==> config.mk <==
export PLATFORM = ihp-sg13g2
export DESIGN_NAME = fsm_mem_w_init
export DESIGN_NICKNAME = d
export VERILOG_FILES = /design/src/rtl/mem_init_pkg.sv /design/src/rtl/fsm_mem_w_init.sv
export SDC_FILE = /design/constraint.sdc
export NUM_CORES = 1
export LEC_CHECK = 0
export BUFFER_PORTS_ARGS = -buffer_cell sg13g2_buf_2
export CAP_MARGIN = 0
export CORE_AREA = 18 18 81 84
export CTS_CLUSTER_SIZE = 5
export DETAILED_ROUTE_END_ITERATION = 8
export DIE_AREA = 0 0 99 102
export GPL_TIMING_DRIVEN = 1
export SYNTH_ARGS = -nofsm -noshare
export SYNTH_HDL_FRONTEND = slang
export SYNTH_SLANG_ARGS = --single-unit
==> constraint.sdc <==
create_clock -name clk -period 1.1 [get_ports clk]
set_input_delay 0.055 -clock clk [delete_from_list [all_inputs] [get_ports clk]]
set_output_delay 0.055 -clock clk [all_outputs]
set_load 0.02 [all_outputs]
==> src/rtl/mem_init_pkg.sv <==
// Shared types and constants for the working-memory initialisation sequencer.
package mem_init_pkg;

  localparam int MEM_DEPTH = 256;
  localparam int ADDR_W    = 8;
  localparam int DATA_W    = 8;

  // Highest address. Reaching it ends the WRITE phase.
  localparam logic [ADDR_W-1:0] LAST_ADDR = ADDR_W'(MEM_DEPTH - 1);

  typedef enum logic [1:0] {
    IDLE  = 2'd0,
    WRITE = 2'd1,
    DONE  = 2'd2
  } state_e;

endpackage

==> src/rtl/fsm_mem_w_init.sv <==
// Initialisation sequencer: on start, writes S[i] = i to all 256 locations,
// one per clock, then raises finish until start is released (4-phase handshake).
module fsm_mem_w_init
  import mem_init_pkg::*;
(
  input  logic              clk,
  input  logic              rst,
  input  logic              start,
  output logic              wr_en,
  output logic [ADDR_W-1:0] mem_addr,
  output logic [DATA_W-1:0] wr_data,
  output logic              finish
);

  state_e            state_q, state_d;
  logic [ADDR_W-1:0] i_q, i_d;

  // State and write counter registers; reset returns to IDLE with the counter cleared.
  always_ff @(posedge clk or posedge rst) begin
    if (rst) begin
      state_q <= IDLE;
      i_q     <= '0;
    end else begin
      // NOTE: non-blocking assignments so every flop samples pre-edge values.
      state_q <= state_d;
      i_q     <= i_d;
    end
  end

  // Next-state, counter update and Moore output decode (no path from start to outputs).
  always_comb begin
    // NOTE: defaults first so no branch leaves a signal unassigned (no latches).
    state_d = state_q;
    i_d     = i_q;
    wr_en   = 1'b0;
    finish  = 1'b0;

    case (state_q)
      IDLE: begin
        i_d = '0;
        if (start) begin
          state_d = WRITE;
        end
      end

      WRITE: begin
        // start is deliberately ignored here: the sequence always completes.
        wr_en = 1'b1;
        if (i_q == LAST_ADDR) begin
          state_d = DONE;
          i_d     = '0;
        end else begin
          i_d = i_q + 1'b1;
        end
      end

      DONE: begin
        finish = 1'b1;
        // Wait for start to drop so a held request cannot retrigger a second run.
        if (!start) begin
          state_d = IDLE;
        end
      end

      default: begin
        state_d = IDLE;
        i_d     = '0;
      end
    endcase
  end

  // Address and data both track the counter, giving the identity pattern.
  assign mem_addr = i_q;
  assign wr_data  = DATA_W'(i_q);

endmodule

==> results of run 1 <==
[per-layer routing]
layer | GRT usage [%] | vias to the layer above | share of wire, %
Metal5 | 0 | - | 0
Metal4 | 0 | 0 | 2.0
Metal2 | 8.275 | 221 | 52
Metal1 | - | 271 | -
Metal3 | 4.794 | 11 | 46
[cell usage after synthesis (all sizes together) (2+ instances only)]
cell | instances | area [µm²]
and4 | 2 | 29.03
dfrbpq | 10 | 489.9
inv | 7 | 39.92
nand3 | 2 | 18.14
buf | 9 | 67.13
nor3 | 4 | 43.55
a21oi | 2 | 18.14
nand2b | 2 | 18.14
o21ai | 9 | 81.65
a21o | 4 | 50.80
nand4 | 3 | 32.66
nand2 | 4 | 29.03
[worst paths after layout]
kind,startpoint,to,slack (ps),cells past startpoint
min in group asynchronous,rst,state_q[1],210,2
max,state_q[0],finish,90,4
max reg2reg,mem_addr[3],mem_addr[6],170,3
min reg2reg,state_q[0],state_q[0],330,1
max in group asynchronous,rst,mem_addr[4],680,3
min,start,state_q[0],100,3
[logic make-up after synthesis]
| kind of cell | after synthesis | synth area share (%) |
|---|---|---|
| compound gates | 16 | 16.46 |
| buf+inv | 16 | 10.67 |
| simple gates | 22 | 22.60 |
| flops | 10 | 48.82 |
| xor+xnor | 1 | 1.447 |
[power breakdown]
part | internal, W | switching (W) | total (W)
clock | 0.0000541 | 0.0000699 | 0.000124
sequential | 0.000629 | 0.0000886 | 0.000718
combinational | 0.000172 | 0.000257 | 0.000429
[critical path: stages (launching register included)]
cell and delay (ps):
dfrbpq_1 220, nand2b_1 160, inv_1 150, buf_1 140, buf_2 120
[area by class of cell]
| class | instances | area, µm² | share of cell area, % |
|---|---|---|---|
| clock buffers | 3 | 27.22 | 2.290 |
| multi-input cells | 39 | 406.4 | 34.20 |
| inverters | 7 | 39.92 | 3.359 |
| flip-flops and latches | 10 | 489.9 | 41.22 |
| repair buffers | 26 | 225.0 | 18.93 |
[state kept, by name (all words and copies together) (netlist names)]
register	flops
mem_addr	8
state_q	2
[stage by stage]
stage               setup slack (ps)  std cells  total power (W)  area, µm²
finish                         92.76         85         0.001271       1188
global route                   41.11         85         0.001354       1188
CTS                            87.04         85         0.001289       1188
detailed placement             191.3         82         0.001168       1161
global placement               219.7         82         0.001153       1161
floorplan                      153.0         65        0.0009754       1003
==> results.tsv, run 1 <==
metric	value	unit
result_of_the_run	complete, no violations	
finClkSkew	1.402	ps
fill_cells	281	
setup-violations-final	0	
drv_fanout	0	
antenna_cells	0	
required	1040	ps
drv.max_cap_violation_count	0	
via_total_after_detailed_routing	503	
ioPinCount	21	
grt_first_pass_wirelength	3398	µm
path_class	reg2out	
number_of_nets_in_the_final_layout	90	
metal3_wirelength_from_detailed_routing	983	µm
metal4_length	44	µm
route.layer.metal2.wl	1131	µm
rsz0062_at_grt	no	
netlist_instances	65	
clock_path_buffers	2	
post-cts-setup-buffer-count	0	
worst_hold_path_type	in2reg	
postSynthRegisterBits	10	
cts.root.buffer_cell	buf_2	
synth_ff_type	dfrbpq_1	
clk_sinks	10	
cts_inserted_buffers	3	
groute.usage.overall	3.181	%
ys_seq_area_share	48.82	%
shortest_period_the_worst_path_allows	1007	ps
portBuffers	20	
die_height	102	µm
power_leakage	180.1	nW
postRouteWirelength	2159	µm
maxSlewHeadroom	89.61	%
clk-insertion-delay-late	160	ps
syn_area_per_cell	15.44	µm²
clkTransAtPathRegs	50	ps
floorplan.core_area	4010	µm²
final-max-slew-violation-count	0	
gp_routability_congestion	0.4919	
synth.distinct_cells	22	
fp.dieArea	10100	µm²
placementRows	17	
floorplan.initialDensity	25.02	%
fmax	992.8	MHz
power_per_cell_area	1070	nW/µm²
crit_path_max_fanout	6	
cts_resized	0	
arrival	950	ps
commonest_cells_after_routing_fill_and_taps_aside	23 x buf_2, 10 x dfrbpq_1, 9 x o21ai_1	
drc	0	
endpoint_kind	output pin	
drt_first_pass_iters	4	
grt_max_degree	9	
final_core_util	29.64	%
dp_hpwl	1800	µm
grt_antenna_before_repair	0	
fin_worst_hold_slack	98.81	ps
fp.dieW	99	µm
drt.antenna.violating_nets	0	
critPathLaunchType	flop	
finalHoldViolations	0	
synth.yosys.warnings	1	
synth.cell_area	1003	µm²
drt-wirelength-per-cell	25.40	µm
layout_commonest_cell	buf_2	
timing.final.crit_share	91.57	%
fin_setup_tns	0	ps
vdd_ir_drop_max	4696	µV
grt_remaining_overflow	0	
drive_above_1_share	29.41	%
initialDrtViolationCount	62	
detail_route.vias_per_cell	5.918	
worstMarginPinSlew	260.4	ps
cts_hold_buffers	0	
clock_tree.htree_level_count	1	
area_growth_from_synthesis_to_layout	18.44	%
mappedNetlistNets	68	
n_tap_cell	0	
vias_in_the_first_global_route	497	
cts_tree	built	
Note: power is estimated with default switching activity, not from simulation.
==> inputs of run 2 (changes only) <==
BUFFER_PORTS_ARGS = default   (was -buffer_cell sg13g2_buf_2)
DONT_BUFFER_PORTS = 1   (was default)
clock period = 0.96 ns   (was 1.1 ns; I/O delays follow)
==> results.tsv, run 2 (synthesis gave the netlist of run 1 again) <==
metric	value	unit	change
result_of_the_run	complete, no violations		unchanged
sequentialPowerShare	59.7	%	was 56.5%
commonest_cells_after_routing_fill_and_taps_aside	14 x buf_1, 10 x dfrbpq_1, 9 x o21ai_1		was 23 x buf_2, 10 x dfrbpq_1, 9 x o21ai_1
final-max-slew-violation-count	0		unchanged
end_of_the_worst_register_to_register_path	mem_addr[2]		was mem_addr[6]
post-route-worst-setup-slack	110.4	ps	was 92.76 ps
route.layer.metal2.wl	1003	µm	was 1131 µm
pre_cts_slack	116.1	ps	was 191.3 ps
hold-path-cell-count	2		was 3
antenna_cells	0		unchanged
shortest_period_the_worst_path_allows	849.7	ps	
fp.dieArea	10100	µm²	unchanged
layout_commonest_cell	buf_1		was buf_2
clk-insertion-delay-late	160	ps	about the same
crit_path_max_fanout	6		unchanged
setup-violations-final	0		unchanged
regToRegSetupSlack	110	ps	was 170 ps
portBuffers	0		was 20
required	910	ps	was 1040 ps
gp_routability_congestion	0.4720		was 0.4919
floorplan.initialDensity	25.02	%	unchanged
clock_power_share	10.9	%	was 9.8%
worst_hold_path_type	in2reg		unchanged
cp_common_cell	buf_2		
number_of_nets_in_the_final_layout	80		was 90
via_total_after_detailed_routing	474		was 503
clock_tree.htree_level_count	1		unchanged
post-cts-setup-buffer-count	0		unchanged
fin_worst_hold_slack	10.92	ps	was 98.81 ps
largest_register_ff_count	8		unchanged
fin_area	1090	µm²	was 1188 µm²
path_class	reg2out		unchanged
drt-wirelength-per-cell	26.20	µm	was 25.40 µm
r2r.worst_path.cells	4		was 3
finalHoldViolations	0		unchanged
timing.final.crit_share	88.51	%	
finClkSkew	2.222	ps	was 1.402 ps
worst_path_dominant_cell_family	buffers and inverters		unchanged
internal_dissipation	0.0008917	W	was 0.0008553 W
metal4_length	60	µm	was 44 µm
die_height	102	µm	unchanged
drt.antenna.violating_nets	0		unchanged
cts_tree	built		unchanged
drv.max_cap_violation_count	0		unchanged
area_growth_from_synthesis_to_layout	8.680	%	was 18.44%
detail_route.vias_per_cell	6.320		was 5.918
arrival	800	ps	was 950 ps
clkTransAtPathRegs	60	ps	was 50 ps
power.share.switching	33.61	%	was 32.70%
final_non_filler_cells	75		was 85
power.combinational.fraction	29.4	%	was 33.8%
fmax	1177	MHz	
standard_cell_area_after_detailed_placement	1052	µm²	was 1161 µm²
drive_above_1_share	12.00	%	was 29.41%
crit_path_cell_trace	nand2b_1 > inv_2 > buf_2 > buf_2		was nand2b_1 > inv_1 > buf_1 > buf_2
grt_first_pass_wirelength	3024	µm	was 3398 µm
initialDrtViolationCount	63		was 62
grt_remaining_overflow	0		unchanged
worstMarginPinSlew	275.3	ps	was 260.4 ps
hold_path.startpoint	start		unchanged
drt_first_pass_iters	4		unchanged
power_leakage	185.7	nW	was 180.1 nW
placementRows	17		unchanged
timing.critical_path.slowest_cell_delay	220	ps	about the same
postRouteWirelength	1965	µm	was 2159 µm
vias_in_the_first_global_route	451		was 497
grt_max_degree	9		unchanged
n_tap_cell	0		unchanged
critPathLaunchType	flop		unchanged
fin_setup_tns	0	ps	unchanged
floorplan.core_area	4010	µm²	unchanged
ioPinCount	21		unchanged
maxSlewHeadroom	89.02	%	was 89.61%
drc	0		unchanged
grt_antenna_before_repair	0		unchanged
dp_hpwl	1560	µm	was 1800 µm
groute.usage.overall	2.847	%	was 3.181%
critical-path-slowest-cell	dfrbpq_1		unchanged
fp.dieW	99	µm	unchanged
crit_buf_inv	3		unchanged
rsz0062_at_grt	no		unchanged
clk_sinks	10		unchanged
rr_startpoint	mem_addr[0]		was mem_addr[3]
power_per_cell_area	1232	nW/µm²	was 1070 nW/µm²
drv_fanout	0		unchanged
worst_hold_path.endpoint	state_q[0]		unchanged
metal3_wirelength_from_detailed_routing	901	µm	was 983 µm
placed_cells_incl_taps	72		was 82
cts.root.buffer_cell	buf_2		unchanged
cts_inserted_buffers	3		unchanged
clock_path_buffers	2		unchanged
switching_power	0.0004516	W	was 0.0004157 W
endpoint_kind	output pin		unchanged
vdd_ir_drop_max	5085	µV	was 4696 µV
[run 2: cell count changes in the layout (fill, tap and decap cells not counted)]
| cell | previous run | this run |
|---|---|---|
| inv_2 | 1 | 2 |
| buf_1 | 6 | 14 |
| buf_2 | 23 | 5 |
| nand2b_1 | 2 | 1 |
| nand2b_2 | 0 | 1 |
| inv_1 | 6 | 5 |
[run 2: repair_timing]
item / CTS / global route
gates resized for setup: 0 / 4
hold buffers: 0 / 0
setup endpoints to repair: 0 / 3
[run 2: final cells by class]
cell class | instances | area (µm²)
Fill cell | 279 | 2919
Sequential cell | 10 | 489.9
Multi-Input combinational cell | 39 | 411.9
Timing Repair Buffer | 16 | 119.8
Inverter | 7 | 41.73
Clock buffer | 3 | 27.22
[run 2: routing by layer]
layer	vias to the layer above	share of wire (%)	global-route usage (%)
Metal1	252	-	-
Metal2	210	51	6.441
Metal3	12	46	5.054
Metal4	0	3.1	0
Metal5	-	0	0
[run 2: worst max-delay path by stage]
| stage | start | depth (start not counted) | endpoint |
|---|---|---|---|
| 3_5_place_dp | state_q[0] | 4 | mem_addr[4] |
| 3_3_place_gp | mem_addr[1] | 3 | mem_addr[1] |
| 2_1_floorplan | mem_addr[0] | 3 | mem_addr[6] |
| 5_1_grt | mem_addr[0] | 4 | mem_addr[7] |
| 4_1_cts | state_q[0] | 4 | finish |
| 6_report | state_q[0] | 4 | finish |
[run 2: power groups by stage]
stage	logic (W)	clock network, W	registers, W
finish	0.000395	0.000147	0.000802
global route	0.000441	0.000171	0.000816
CTS	0.000407	0.000152	0.000801
detailed placement	0.000405	0	0.000811
global placement	0.000399	0	0.000811
floorplan	0.000227	0	0.000890
[run 2: per-stage QoR]
stage          utilization, %  power [W]
2_1_floorplan               -   0.001118
3_3_place_gp            26.24   0.001210
3_5_place_dp            26.24   0.001216
4_1_cts                 26.92   0.001359
5_1_grt                 27.19   0.001428
6_report                27.19   0.001344
